===== src/rtl/rv_writeback_pkg.sv =====
// Shared definitions for the uRV writeback stage: datapath widths, load funct3
// codes, FSM states and the payload captured from X.
package rv_writeback_pkg;

    localparam int unsigned XLEN   = 32;
    localparam int unsigned REG_W  = 5;
    localparam int unsigned FUN_W  = 3;
    localparam int unsigned ALSB_W = 2;

    // Load funct3 encodings
    localparam logic [FUN_W-1:0] FUN_LB  = 3'b000;
    localparam logic [FUN_W-1:0] FUN_LH  = 3'b001;
    localparam logic [FUN_W-1:0] FUN_LW  = 3'b010;
    localparam logic [FUN_W-1:0] FUN_LBU = 3'b100;
    localparam logic [FUN_W-1:0] FUN_LHU = 3'b101;

    typedef enum logic {
        S_IDLE      = 1'b0,
        S_WAIT_LOAD = 1'b1
    } wb_state_e;

    // Instruction result held by W after acceptance from X
    typedef struct packed {
        logic [REG_W-1:0]  rd;
        logic [XLEN-1:0]   value;
        logic              write;
        logic [FUN_W-1:0]  fun;
        logic [ALSB_W-1:0] addr;
    } x_entry_t;

endpackage


===== src/rtl/rv_writeback_if.sv =====
// X/data-memory/regfile signal bundle around the writeback stage.
// slave : writeback stage (consumes X + memory, drives stall, regfile, bypass)
// master: surrounding pipeline / testbench
interface rv_writeback_if;
    import rv_writeback_pkg::*;

    logic              x_valid_i;
    logic [REG_W-1:0]  x_rd_i;
    logic [XLEN-1:0]   x_rd_value_i;
    logic              x_rd_write_i;
    logic              x_load_i;
    logic [FUN_W-1:0]  x_fun_i;
    logic [ALSB_W-1:0] x_dm_addr_i;
    logic [XLEN-1:0]   dm_data_l_i;
    logic              dm_load_done_i;
    logic              w_stall_o;
    logic [REG_W-1:0]  rf_rd_o;
    logic [XLEN-1:0]   rf_rd_value_o;
    logic              rf_rd_write_o;
    logic              w_bypass_rd_write_o;
    logic [XLEN-1:0]   w_bypass_rd_value_o;

    modport slave (
        input  x_valid_i, x_rd_i, x_rd_value_i, x_rd_write_i, x_load_i,
               x_fun_i, x_dm_addr_i, dm_data_l_i, dm_load_done_i,
        output w_stall_o, rf_rd_o, rf_rd_value_o, rf_rd_write_o,
               w_bypass_rd_write_o, w_bypass_rd_value_o
    );

    modport master (
        output x_valid_i, x_rd_i, x_rd_value_i, x_rd_write_i, x_load_i,
               x_fun_i, x_dm_addr_i, dm_data_l_i, dm_load_done_i,
        input  w_stall_o, rf_rd_o, rf_rd_value_o, rf_rd_write_o,
               w_bypass_rd_write_o, w_bypass_rd_value_o
    );

endinterface


===== src/rtl/rv_load_align.sv =====
// Combinational load data alignment and sign/zero extension.
// data     : raw 32-bit word from data memory
// addr     : low two bits of the load byte address
// fun      : load funct3
// result_c : aligned, extended register value (undefined funct3 -> full word)
module rv_load_align
    import rv_writeback_pkg::*;
(
    input  logic [XLEN-1:0]   data,
    input  logic [ALSB_W-1:0] addr,
    input  logic [FUN_W-1:0]  fun,
    output logic [XLEN-1:0]   result_c
);

    logic [7:0]  byte_sel;
    logic [15:0] half_sel;

    always_comb begin
        byte_sel = data[7:0];
        case (addr)
            2'd0:    byte_sel = data[7:0];
            2'd1:    byte_sel = data[15:8];
            2'd2:    byte_sel = data[23:16];
            default: byte_sel = data[31:24];
        endcase
        // Halfword lane chosen by addr[1]; addr[0] is don't-care here
        half_sel = addr[1] ? data[31:16] : data[15:0];

        result_c = data;
        case (fun)
            FUN_LB:  result_c = {{24{byte_sel[7]}}, byte_sel};
            FUN_LH:  result_c = {{16{half_sel[15]}}, half_sel};
            FUN_LBU: result_c = {24'h0, byte_sel};
            FUN_LHU: result_c = {16'h0, half_sel};
            default: result_c = data;
        endcase
    end

endmodule


===== src/rtl/rv_writeback.sv =====
// uRV W stage: registers X results, waits for load completion, aligns load
// data and drives the regfile write port and the W->X bypass.
// clk_i, rst_i : clock, synchronous active-high reset
// wb (slave)   : X inputs, data-memory return, stall, regfile and bypass outputs
module rv_writeback
    import rv_writeback_pkg::*;
(
    input  logic       clk_i,
    input  logic       rst_i,
    rv_writeback_if.slave wb
);

    wb_state_e        state_q, state_d;
    x_entry_t         entry_q;
    logic             nonload_q;
    logic             capture_c;
    logic             stall_c;
    logic             wr_c;
    logic             strobe_c;
    logic [XLEN-1:0]  value_c;
    logic [XLEN-1:0]  aligned_c;

    rv_load_align u_align (
        .data     (wb.dm_data_l_i),
        .addr     (entry_q.addr),
        .fun      (entry_q.fun),
        .result_c (aligned_c)
    );

    // State register
    always_ff @(posedge clk_i) begin
        if (rst_i) state_q <= S_IDLE;
        else       state_q <= state_d;
    end

    // Captured X payload; nonload_q marks a non-load result due for writeback
    always_ff @(posedge clk_i) begin
        if (rst_i) begin
            entry_q   <= '0;
            nonload_q <= 1'b0;
        end else begin
            nonload_q <= capture_c && !wb.x_load_i;
            if (capture_c) begin
                entry_q.rd    <= wb.x_rd_i;
                entry_q.value <= wb.x_rd_value_i;
                entry_q.write <= wb.x_rd_write_i;
                entry_q.fun   <= wb.x_fun_i;
                entry_q.addr  <= wb.x_dm_addr_i;
            end
        end
    end

    // Next state, stall, write qualification and write data
    always_comb begin
        state_d = state_q;
        stall_c = 1'b0;
        wr_c    = 1'b0;
        value_c = entry_q.value;

        case (state_q)
            S_IDLE: begin
                wr_c = nonload_q;
            end
            S_WAIT_LOAD: begin
                if (wb.dm_load_done_i) begin
                    wr_c    = 1'b1;
                    value_c = aligned_c;
                    state_d = S_IDLE;
                end else begin
                    stall_c = 1'b1;
                end
            end
            default: state_d = S_IDLE;
        endcase

        // A done arriving with reset is dropped along with the pending load
        if (rst_i) begin
            stall_c = 1'b0;
            wr_c    = 1'b0;
        end

        // Acceptance is allowed in the completing cycle: back-to-back loads
        capture_c = wb.x_valid_i && !stall_c && !rst_i;
        if (capture_c && wb.x_load_i) state_d = S_WAIT_LOAD;

        strobe_c = wr_c && entry_q.write && (entry_q.rd != '0);
    end

    assign wb.w_stall_o           = stall_c;
    assign wb.rf_rd_o             = entry_q.rd;
    assign wb.rf_rd_value_o       = value_c;
    assign wb.rf_rd_write_o       = strobe_c;
    assign wb.w_bypass_rd_write_o = strobe_c;
    assign wb.w_bypass_rd_value_o = value_c;

endmodule


===== src/flat_wrapper.sv =====
// flat-port wrapper written by rule: the top's interface ports become plain ports
module rv_writeback_flat import rv_writeback_pkg::*;
  (clk_i, rst_i, wb_x_valid_i, wb_x_rd_i, wb_x_rd_value_i, wb_x_rd_write_i, wb_x_load_i, wb_x_fun_i, wb_x_dm_addr_i, wb_dm_data_l_i, wb_dm_load_done_i, wb_w_stall_o, wb_rf_rd_o, wb_rf_rd_value_o, wb_rf_rd_write_o, wb_w_bypass_rd_write_o, wb_w_bypass_rd_value_o);
  rv_writeback_if wb_i ();
  input  logic clk_i;
  input  logic rst_i;
  input wire logic [$bits(wb_i.x_valid_i)-1:0] wb_x_valid_i;
  input wire logic [$bits(wb_i.x_rd_i)-1:0] wb_x_rd_i;
  input wire logic [$bits(wb_i.x_rd_value_i)-1:0] wb_x_rd_value_i;
  input wire logic [$bits(wb_i.x_rd_write_i)-1:0] wb_x_rd_write_i;
  input wire logic [$bits(wb_i.x_load_i)-1:0] wb_x_load_i;
  input wire logic [$bits(wb_i.x_fun_i)-1:0] wb_x_fun_i;
  input wire logic [$bits(wb_i.x_dm_addr_i)-1:0] wb_x_dm_addr_i;
  input wire logic [$bits(wb_i.dm_data_l_i)-1:0] wb_dm_data_l_i;
  input wire logic [$bits(wb_i.dm_load_done_i)-1:0] wb_dm_load_done_i;
  output wire logic [$bits(wb_i.w_stall_o)-1:0] wb_w_stall_o;
  output wire logic [$bits(wb_i.rf_rd_o)-1:0] wb_rf_rd_o;
  output wire logic [$bits(wb_i.rf_rd_value_o)-1:0] wb_rf_rd_value_o;
  output wire logic [$bits(wb_i.rf_rd_write_o)-1:0] wb_rf_rd_write_o;
  output wire logic [$bits(wb_i.w_bypass_rd_write_o)-1:0] wb_w_bypass_rd_write_o;
  output wire logic [$bits(wb_i.w_bypass_rd_value_o)-1:0] wb_w_bypass_rd_value_o;
  assign wb_i.x_valid_i = wb_x_valid_i;
  assign wb_i.x_rd_i = wb_x_rd_i;
  assign wb_i.x_rd_value_i = wb_x_rd_value_i;
  assign wb_i.x_rd_write_i = wb_x_rd_write_i;
  assign wb_i.x_load_i = wb_x_load_i;
  assign wb_i.x_fun_i = wb_x_fun_i;
  assign wb_i.x_dm_addr_i = wb_x_dm_addr_i;
  assign wb_i.dm_data_l_i = wb_dm_data_l_i;
  assign wb_i.dm_load_done_i = wb_dm_load_done_i;
  assign wb_w_stall_o = wb_i.w_stall_o;
  assign wb_rf_rd_o = wb_i.rf_rd_o;
  assign wb_rf_rd_value_o = wb_i.rf_rd_value_o;
  assign wb_rf_rd_write_o = wb_i.rf_rd_write_o;
  assign wb_w_bypass_rd_write_o = wb_i.w_bypass_rd_write_o;
  assign wb_w_bypass_rd_value_o = wb_i.w_bypass_rd_value_o;
  rv_writeback u_core (.clk_i(clk_i), .rst_i(rst_i), .wb(wb_i));
endmodule

===== config.mk =====
export PLATFORM = asap7
export DESIGN_NAME = rv_writeback_flat
export DESIGN_NICKNAME = d
export VERILOG_FILES = /design/src/rtl/rv_writeback_pkg.sv /design/src/rtl/rv_writeback_if.sv /design/src/rtl/rv_load_align.sv /design/src/rtl/rv_writeback.sv /design/src/flat_wrapper.sv
export SDC_FILE = /design/constraint.sdc
export NUM_CORES = 1
export LEC_CHECK = 0
export ABC_AREA = 1
export BUFFER_PORTS_ARGS = -buffer_cell BUFx2_ASAP7_75t_R
export CORE_UTILIZATION = 30
export CORNER = TC
export DETAILED_ROUTE_END_ITERATION = 7
export SYNTH_ARGS = -nofsm -noshare
export SYNTH_HDL_FRONTEND = slang
export SYNTH_HIERARCHICAL = 1
export SYNTH_MINIMUM_KEEP_SIZE = 0
export SYNTH_SLANG_ARGS = --single-unit
export TNS_END_PERCENT = 30

===== constraint.sdc =====
# times in ps, capacitances in fF
create_clock -name clk_i -period 460 [get_ports clk_i]
set_input_delay 23 -clock clk_i [delete_from_list [all_inputs] [get_ports clk_i]]
set_output_delay 23 -clock clk_i [all_outputs]
set_load 5 [all_outputs]

==> impl_metrics.toml, run 1 <==
[routing]
drt_pre_antenna_iters = 4
drt-vias-per-instance = 6.107
ant_nets = 0
drt_iter0_markers = 52
drc = 0
wl_um = 1569
wire_per_inst_um = 1.904
vias = 5032

[yosys]
synth_top_cell_area_share = 0.3025
ys_ff_latch = 45
ys_top_cells_by_area = "OAI21x1 30%, DFFHQNx1 22%, NAND2x1 9.1%"
synth_seq_area_share = 0.2239
syn_nets = 616
synth.distinct_cells = 23
syn_avg_cell_area_sq_um = 0.1094
synth_area_leader_cell = "OAI21x1"
synth_warnings = 34
syn_area_sq_um = 58.61
syn_inst = 536

[timing]
finalHoldViolCount = 0
tns_ps = 0
maxSlewViolCount = 0
min_period_ps = 407.9
fmax_ghz = 2.452
rsz0062_at_grt = "false"
finalClockSkew_ps = 3.923
finalSetupViolCount = 0
worst_pin_slew_ps = 196.9
slew_headroom = 0.3847
timing.final.crit_share = 0.8867

[clocking]
cts_resized = 0
cts_made_buffers = 5
tritoncts = "done"
cts.sink_count = 45
clk-insertion-delay-late_ps = 60
htreeDepth = 2
clockBufferDepth = 2
cts_root_buf = "BUFx4"
clk_pin_slew_ps = 32

[final_layout]
post-route-cell-area_sq_um = 75.52
diodes = 0
fin_nets = 801
fill_cells = 982
register_area_sq_um = 13.12
multi_input_area_sq_um = 36.54
area_growth_pct = 28.85
drive_gt1_frac = 0.4072
post-route-util = 0.3937

[placement]
gp_congestion = 0.5459
placed_area_sq_um = 67.97
hpwlAfterDp_um = 1197
numPortBuffers = 151

[power_and_ir_drop]
pwr-share-seq = 0.340
peakVddDrop_mv = 1.290
intPower_uw = 224.6
p_per_area_nw_per_um2 = 5213
switchingPower_uw = 169.1
swShare = 0.4295
combinationalPowerShare = 0.482
clkPwrFrac = 0.179
p_leak_nw = 65.20

[critical_path]
worstPathCellList = "INVx1 -> BUFx3 -> NAND2x1 -> NAND2x2 -> AOI21x1 -> AOI21x1 -> BUFx6f -> OAI21x1 -> NAND2x1 -> OAI21x1 -> BUFx2"
startpoint_type = "flop"
end_kind = "output pin"
crit_family = "buffers and inverters"
cpPeakStageDelay_ps = 61
crit_required_ps = 437
crit_fanout = 20
worst-path-buf-inv = 4
path_class = "reg -> out"
cp.arrival_ps = 385
cpMaxStageDelayCell = "DFFHQNx1"

[worst_hold_path]
hp-class = "in -> reg"

[floorplan]
pin_count = 152
start_util = 0.3055
die_w_um = 15.98
row_count = 51
core-area_sq_um = 191.8
dieArea_sq_um = 255.3
die_height_um = 15.98

[grt]
grt_pass1_wl_um = 2488
grt_max_degree = 45
grtUsageTotal = 0.07507
grt_overflow = 0
grt_pass1_vias = 5006

[status]
outcome = "complete, no violations"

[run]
maxCapViolations = 0
through the flow:
step	worst slack (ps)	hold WS [ps]	total power, mW	instances
detailed placement	73.41	39.75	0.3154	725
floorplan	130.3	20.41	0.2824	536
global route	35.92	2.848	0.4085	824
global placement	82.68	39.57	0.3139	725
CTS	0.9096	1.482	0.3957	822
finish	52.11	5.422	0.3937	824
cells in the final DEF, fill, tap and decap left out:
master / instances
INVx6: 1
OAI22x1: 1
BUFx6f: 5
AO21x1: 19
OR3x1: 2
INVx1: 67
AND3x1: 3
INVx4: 1
BUFx4f: 1
NAND2x2: 6
NAND3x1: 1
INVx5: 1
NOR2x1: 55
NAND2x1: 61
BUFx4: 5
BUFx3: 5
DFFHQNx1: 45
AOI21x1: 9
AOI22x1: 9
AOI211x1: 4
NOR2x2: 2
OAI21x1: 152
BUFx2: 241
XNOR2x2: 1
INVx2: 5
AND2x2: 12
OA21x2: 8
kinds of logic (layout without fill, tap and decap cells):
kind of cell	after synthesis	count (layout)	synth area share
AOI/OAI and AO/OA	202	202	0.3995
DFF	45	45	0.2239
and+or+nand+nor	142	142	0.2211
xor gates and xnor gates	1	1	0.002736
buffers and inverters	146	332	0.1527
per-layer routing:
| metal | part of all wire | vias to the layer above | global-route usage | wire (um) |
|---|---|---|---|---|
| M1 | - | 2053 | - | - |
| M2 | 0.39 | 2612 | 0.1694 | 615 |
| M3 | 0.46 | 283 | 0.1409 | 718 |
| M4 | 0.082 | 80 | 0.02404 | 129 |
| M5 | 0.068 | 2 | 0.03328 | 106 |
| M6 | 0 | 2 | 0 | 0 |
| M7 | 0 | - | 0 | 0 |
worst register-to-register path: stages, from the launching register on:
cell and delay, ps:
DFFHQNx1 70, NOR2x2 18, BUFx3 86, OAI21x1 44
OAI21x1 12
timing repair:
item	in CTS	in global routing
hold buffers	89	1
setup buffers	0	1
setup endpoints to repair	0	32
hold endpoints to repair	45	1
cell usage after synthesis, drive strengths merged:
master / count
BUF: 73
DFFHQN: 45
OAI21: 152
AOI21: 9
AO21: 19
AOI211: 4
AOI22: 9
OAI22: 1
INV: 73
XNOR2: 1
AND3: 3
NOR2: 57
OR3: 2
NAND2: 67
OA21: 8
AND2: 12
NAND3: 1
cell type report:
| type | count | share of cell area |
|---|---|---|
| sequential | 45 | 0.1737 |
| tap | 102 | 0.03938 |
| inverter | 73 | 0.04382 |
| clock buffer | 6 | 0.008301 |
| clock inverter | 2 | 0.002896 |
| timing repair buffer | 251 | 0.2481 |
| multi-input combinational | 345 | 0.4838 |
power groups by stage:
stage,Sequential (mW),Clock [mW],Combinational (mW)
6_report,0.134,0.0703,0.190
2_1_floorplan,0.138,0,0.144
3_3_place_gp,0.138,0,0.175
5_1_grt,0.134,0.0755,0.199
4_1_cts,0.134,0.0722,0.190
3_5_place_dp,0.139,0,0.177
flip-flops by register name (all words and copies together), names as in the netlist:
name               flops
u_core/wb.rf_rd_o      5
u_core/state_q         1
u_core/nonload_q       1
u_core/entry_q        38
path summary, 6_finish.rpt:
| kind | start | end | slack [ps] | cells after the start |
|---|---|---|---|---|
| min reg2reg | u_core/entry_q[2] | u_core/entry_q[2] | 69 | 3 |
| min | wb_dm_load_done_i | u_core/state_q | 5 | 5 |
| max reg2reg | u_core/state_q | u_core/entry_q[6] | 215 | 4 |
| max | u_core/entry_q[1] | wb_rf_rd_value_o[19] | 52 | 11 |
Power figures use the tool's default switching activity.
==> run 2: changes to the inputs <==
- clock period: 460 -> 330 ps (I/O delays scaled with it)
==> run 2 against run 1 <==
Effect of this change: the run now ends with negative setup slack unresolved; critical path depth is the same; largest power group unchanged; largest cell class unchanged; total power grew 51%; global-route usage shrank 0.19 points; die area is the same.
==> impl_metrics.toml, run 2 (synthesis results as in run 1) <==
[floorplan]
pin_count = 152
die_w_um = 15.98
row_count = 51
start_util = 0.3055
die_height_um = 15.98
core-area_sq_um = 191.8
dieArea_sq_um = 255.3

[routing]
drt-vias-per-instance = 5.993
wl_m4_um = 134
wl_um = 1530
wl_m3_um = 689
drc = 0
drt_iter0_markers = 29
ant_nets = 0
wl_m2_um = 594
wire_per_inst_um = 1.828
vias = 5016
drt_pre_antenna_iters = 3

[clocking]
cts.sink_count = 45
clk_pin_slew_ps = 31
clk-insertion-delay-late_ps = 60
cts_root_buf = "BUFx4"
htreeDepth = 2
tritoncts = "done"
clockBufferDepth = 2
cts_made_buffers = 5

[critical_path]
r2r-end = "u_core/entry_q[3]"
crit_required_ps = 314
regToRegSetupSlack_ps = 108
r2r-start = "u_core/state_q"
cpMaxStageDelayCell = "DFFHQNx1"
worstPathCellList = "INVx2 -> INVx4 -> NAND2x2 -> NAND2x2 -> AOI21x1 -> AOI21x1 -> BUFx6f -> OAI21x1 -> NAND2x1 -> OAI21x1 -> BUFx3"
cpPeakStageDelay_ps = 62
startpoint_type = "flop"
startpoint = "u_core/entry_q[1]"
cp.arrival_ps = 341
crit_fanout = 8
end_kind = "output pin"
endpoint = "wb_rf_rd_value_o[20]"
reg2reg_depth = 5
path_class = "reg -> out"

[final_layout]
top_register = "u_core/entry_q"
final_common_cell = "BUFx2"
fin_nets = 814
area_growth_pct = 33.95
fill_cells = 986
drive_gt1_frac = 0.4259
largest_reg_flops = 38
register_area_sq_um = 13.12
layout_common_cells = "187 x BUFx2, 152 x OAI21x1, 65 x BUFx3"
diodes = 0
post-route-cell-area_sq_um = 78.51
layout.cells.non_filler = 837
multi_input_area_sq_um = 36.61

[power_and_ir_drop]
p_per_area_nw_per_um2 = 7590
p_leak_nw = 71.10
peakVddDrop_mv = 2.251

[placement]
dpl.cell_count = 727
pre_cts_ws_ps = 14.68
placed_area_sq_um = 68.44
hpwlAfterDp_um = 1191
numPortBuffers = 151
gp_congestion = 0.5471

[timing]
rsz0062_at_grt = "true"
maxSlewViolCount = 0
finalWorstSetupSlack_ps = -27.44
worst_pin_slew_ps = 132.1
slew_headroom = 0.5871
min_period_ps = 357.4
fmax_ghz = 2.798
finalClockSkew_ps = 3.654
finalHoldViolCount = 0
finalSetupViolCount = 64
timing.final.crit_share = 1.083

[worst_hold_path]
hp-class = "in -> reg"
holdPathStages = 5

[status]
violations = "negative setup slack"
outcome = "finished, violations left"

[run]
maxCapViolations = 0

[grt]
grt_overflow = 0
grt_pass1_vias = 4999
grtUsageTotal = 0.07314
grt_max_degree = 66
grt_pass1_wl_um = 2451
==> run 2: cell types whose count changed in the layout (fill, tap and decap cells not counted), moves of 3 or more <==
cell,delta
BUFx2,-54
BUFx3,+60
BUFx6f,+6
INVx1,-4
INVx3,+3
==> run 2: power by group <==
part           total (mW)  switching, mW  internal [mW]  leakage (nW)
logic               0.282          0.167          0.115          59.4
clock network       0.127         0.0615         0.0654          1.59
registers           0.187         0.0111          0.175          10.2
total               0.596          0.240          0.356          71.1
==> run 2: per-layer routing <==
metal,global-route usage,vias to the layer above,part of all wire
M5,0.03312,0,0.073
M1,-,2079,-
M3,0.1373,289,0.45
M4,0.02646,78,0.088
M2,0.1615,2570,0.39
M7,0,-,0
M6,0,0,0
==> run 2: repair_timing <==
action / in CTS / in global routing
gates cloned: 3 / 0
pin swaps: 6 / 3
hold endpoints to repair: 45 / 0
resized for setup: 69 / 1
setup endpoints to repair: 64 / 64
hold buffers: 91 / 0
setup buffers: 8 / 0
==> run 2: area by class of cell <==
cell class	count	area share
Timing Repair inverter	1	0.0009285
Tap cell	102	0.03788
Clock buffer	7	0.01356
Clock inverter	1	0.004085
Multi-Input combinational cell	345	0.4663
Timing Repair Buffer	263	0.2665
Sequential cell	45	0.1671
Inverter	73	0.04364
==> run 2: worst max-delay path: cells and delay by family, from the launching register on <==
family | cells | cell delay [ps]
AO/OA/AOI/OAI | 4 | 70
buffers and inverters | 4 | 95
flip-flops | 1 | 62
AND/OR/NAND/NOR | 3 | 50
==> run 2: how the worst min path moves through the flow <==
| stage | slack, ps | end | start |
|---|---|---|---|
| after floorplan | 14 | u_core/nonload_q | wb_x_load_i |
| after global placement | 33 | u_core/nonload_q | wb_x_load_i |
| after detailed placement | 33 | u_core/nonload_q | wb_x_load_i |
| after CTS | 2 | u_core/entry_q[28] | wb_x_rd_value_i[22] |
| after global routing | 0.3 | u_core/entry_q[23] | wb_x_rd_value_i[17] |
| final | 2 | u_core/entry_q[32] | wb_x_rd_value_i[26] |
==> run 2: through the flow <==
stage | power, mW | hold WS (ps) | TNS, ps | utilization
global placement | 0.4403 | 33.17 | 0 | 0.3567
finish | 0.5959 | 1.797 | -1423 | 0.4093
detailed placement | 0.4421 | 33.09 | 0 | 0.3567
global route | 0.6160 | 0.2828 | -2361 | 0.4093
floorplan | 0.3936 | 13.91 | 0 | -
CTS | 0.5997 | 1.695 | -1475 | 0.4090
==> run 3: changes to the inputs <==
--- a/config.mk
+++ b/config.mk
@@ -6,9 +6,9 @@
 export NUM_CORES = 1
 export LEC_CHECK = 0
-export ABC_AREA = 1
 export BUFFER_PORTS_ARGS = -buffer_cell BUFx2_ASAP7_75t_R
 export CORE_UTILIZATION = 30
 export CORNER = TC
 export DETAILED_ROUTE_END_ITERATION = 7
+export GPL_TIMING_DRIVEN = 1
 export SYNTH_ARGS = -nofsm -noshare
 export SYNTH_HDL_FRONTEND = slang
--- a/constraint.sdc
+++ b/constraint.sdc
@@ -3,3 +3,3 @@
 set_input_delay 16.5 -clock clk_i [delete_from_list [all_inputs] [get_ports clk_i]]
 set_output_delay 16.5 -clock clk_i [all_outputs]
-set_load 5 [all_outputs]
+set_load 10 [all_outputs]
==> run 3 against run 2 <==
Effect of this change: the run still ends with negative setup slack unresolved; setup slack got worse by 29 ps; largest cell class unchanged; global-route usage increased by 0.72 points; worst hold slack improved by 2.4 ps; critical path depth decreased by 2; non-clock buffer count increased by 7; critical endpoint is now wb_rf_rd_value_o[6]; sequential cell count unchanged.
==> impl_metrics.toml, run 3 <==
[status]
outcome = "finished, violations left"
violations = "negative setup slack"

[placement]
numPortBuffers = 151
pre_cts_ws_ps = 4.161
placed_area_sq_um = 61.57
gp_congestion = 0.5988
hpwlAfterDp_um = 1139

[power_and_ir_drop]
p_per_area_nw_per_um2 = 7951
combinationalPowerShare = 0.495
intPower_uw = 366.6
clkPwrFrac = 0.201
switchingPower_uw = 224.9
peakVddDrop_mv = 2.164
swShare = 0.3802
p_leak_nw = 73.81
pwr-share-seq = 0.304

[floorplan]
dieArea_sq_um = 228.8
row_count = 48
die_w_um = 15.13
core-area_sq_um = 169.4
die_height_um = 15.13
start_util = 0.3052
pin_count = 152

[critical_path]
worst-path-buf-inv = 3
cpPeakStageDelay_ps = 62
worstPathCellList = "INVx2 -> BUFx6f -> OR3x1 -> OA211x2 -> OA211x2 -> AO221x2 -> AND3x1 -> AO21x2 -> BUFx6f"
startpoint_type = "flop"
crit_fanout = 6
r2r-start = "u_core/state_q"
regToRegSetupSlack_ps = 74
crit_family = "compound AO/OA/AOI/OAI gates"
reg2reg_depth = 4
cp.arrival_ps = 370
r2r-end = "u_core/entry_q[15]"
cpMaxStageDelayCell = "DFFHQNx1"
end_kind = "output pin"
path_class = "reg -> out"
crit_required_ps = 314

[routing]
top_layer_used = "M5"
wl_m2_um = 584
wl_um = 1540
drt-vias-per-instance = 6.565
vias = 4878
drc = 0
drt_iter0_markers = 139
wire_per_inst_um = 2.073
wl_m4_um = 116
ant_nets = 0
wl_m3_um = 728
drt_pre_antenna_iters = 4

[clocking]
tritoncts = "done"
cts.sink_count = 45
cts_root_buf = "BUFx4"
htreeDepth = 2
clk-insertion-delay-late_ps = 58
clockBufferDepth = 2
cts_made_buffers = 5
clk_pin_slew_ps = 27

[grt]
grt_pass1_vias = 4885
grt_max_degree = 43
grt_pass1_wl_um = 2353
grtUsageTotal = 0.08036
grt_overflow = 0

[yosys]
synth_area_leader_cell = "DFFHQNx1"
synthFlopType = "DFFHQNx1"
synth_warnings = 34
syn_area_sq_um = 51.69
synth_common_cells = "83 x AO21x1, 62 x BUFx2, 50 x INVx1"
syn_avg_cell_area_sq_um = 0.1149
syn_nets = 530
ys_top_cells_by_area = "DFFHQNx1 25%, AOI211x1 15%, AO21x1 14%"
yosysMostFrequentCell = "AO21x1"
synthArstFlopShare = 0
syn_inst = 450
synth.distinct_cells = 26
synth_top_cell_area_share = 0.2539
ys_ff_latch = 45
synth_seq_area_share = 0.2539

[final_layout]
largest_reg_flops = 38
drive_gt1_frac = 0.5502
post-route-cell-area_sq_um = 74.40
final_common_cell = "BUFx2"
fin_nets = 727
area_growth_pct = 43.95
top_register = "u_core/entry_q"
post-route-util = 0.4393
layout_common_cells = "176 x BUFx2, 60 x BUFx6f, 56 x AO21x1"
diodes = 0

[timing]
worst_pin_slew_ps = 154.8
finalClockSkew_ps = 2.896
whs_ps = 4.221
min_period_ps = 386.1
timing.final.crit_share = 1.170
finalWorstSetupSlack_ps = -56.13
rsz0062_at_grt = "true"
finalSetupViolCount = 64
finalHoldViolCount = 0
maxSlewViolCount = 0
tns_ps = -2967
fmax_ghz = 2.590
slew_headroom = 0.5164

[worst_hold_path]
holdCritStartpoint = "wb_x_rd_write_i"
hp-class = "in -> reg"
holdPathStages = 4
min_to = "u_core/entry_q[5]"

[run]
maxCapViolations = 0
## run 3: worst max-delay path by stage
stage,from,to,depth (start not counted)
after global routing,u_core/entry_q[1],wb_w_bypass_rd_value_o[6],9
after detailed placement,u_core/entry_q[0],wb_w_bypass_rd_value_o[11],9
after floorplan,u_core/entry_q[3],wb_w_bypass_rd_value_o[11],10
after CTS,u_core/entry_q[1],wb_w_bypass_rd_value_o[28],10
after global placement,u_core/entry_q[0],wb_rf_rd_value_o[9],9
final,u_core/entry_q[1],wb_rf_rd_value_o[6],9
## run 3: power groups by stage
stage          clock [mW]  sequential (mW)  combinational, mW
4_1_cts             0.120            0.180              0.287
6_report            0.119            0.180              0.293
5_1_grt             0.124            0.181              0.302
3_5_place_dp            0            0.187              0.241
3_3_place_gp            0            0.186              0.240
2_1_floorplan           0            0.186              0.207
## run 3: cell families after synthesis
| group | Yosys count | share of synthesized area |
|---|---|---|
| flip-flops | 45 | 0.2539 |
| buffers and inverters | 131 | 0.1704 |
| AO/OA/AOI/OAI | 169 | 0.3932 |
| AND/OR/NAND/NOR | 105 | 0.1825 |
## run 3: through the flow
step | total power, mW | cells
CTS | 0.5873 | 743
global placement | 0.4269 | 639
floorplan | 0.3926 | 450
global route | 0.6068 | 743
finish | 0.5916 | 743
detailed placement | 0.4280 | 639
## run 3: repair_timing
item	4_1_cts	5_1_grt
cloned	3	0
setup endpoints to repair	64	64
hold endpoints to repair	45	0
pin swaps	4	0
resized for setup	154	32
setup buffers	6	0
hold buffers	88	0
## run 3: layer usage
layer	GRT usage	vias up
M4	0.02044	109
M7	0	-
M3	0.1631	310
M2	0.1687	2507
M1	-	1952
M5	0.03841	0
M6	0	0
## run 3: layout make-up
type | count | area [sq um]
Timing Repair Buffer | 270 | 24.64
Multi-Input combinational cell | 275 | 30.53
Inverter | 50 | 2.245
Sequential cell | 45 | 13.12
Tap cell | 96 | 2.799
Clock buffer | 7 | 1.064
Fill cell | 894 | 94.96
## run 3: worst min-delay path, stage by stage
cell,delay (ps)
BUFx2,15
BUFx2,17
AND4x1,14
AO21x1,17
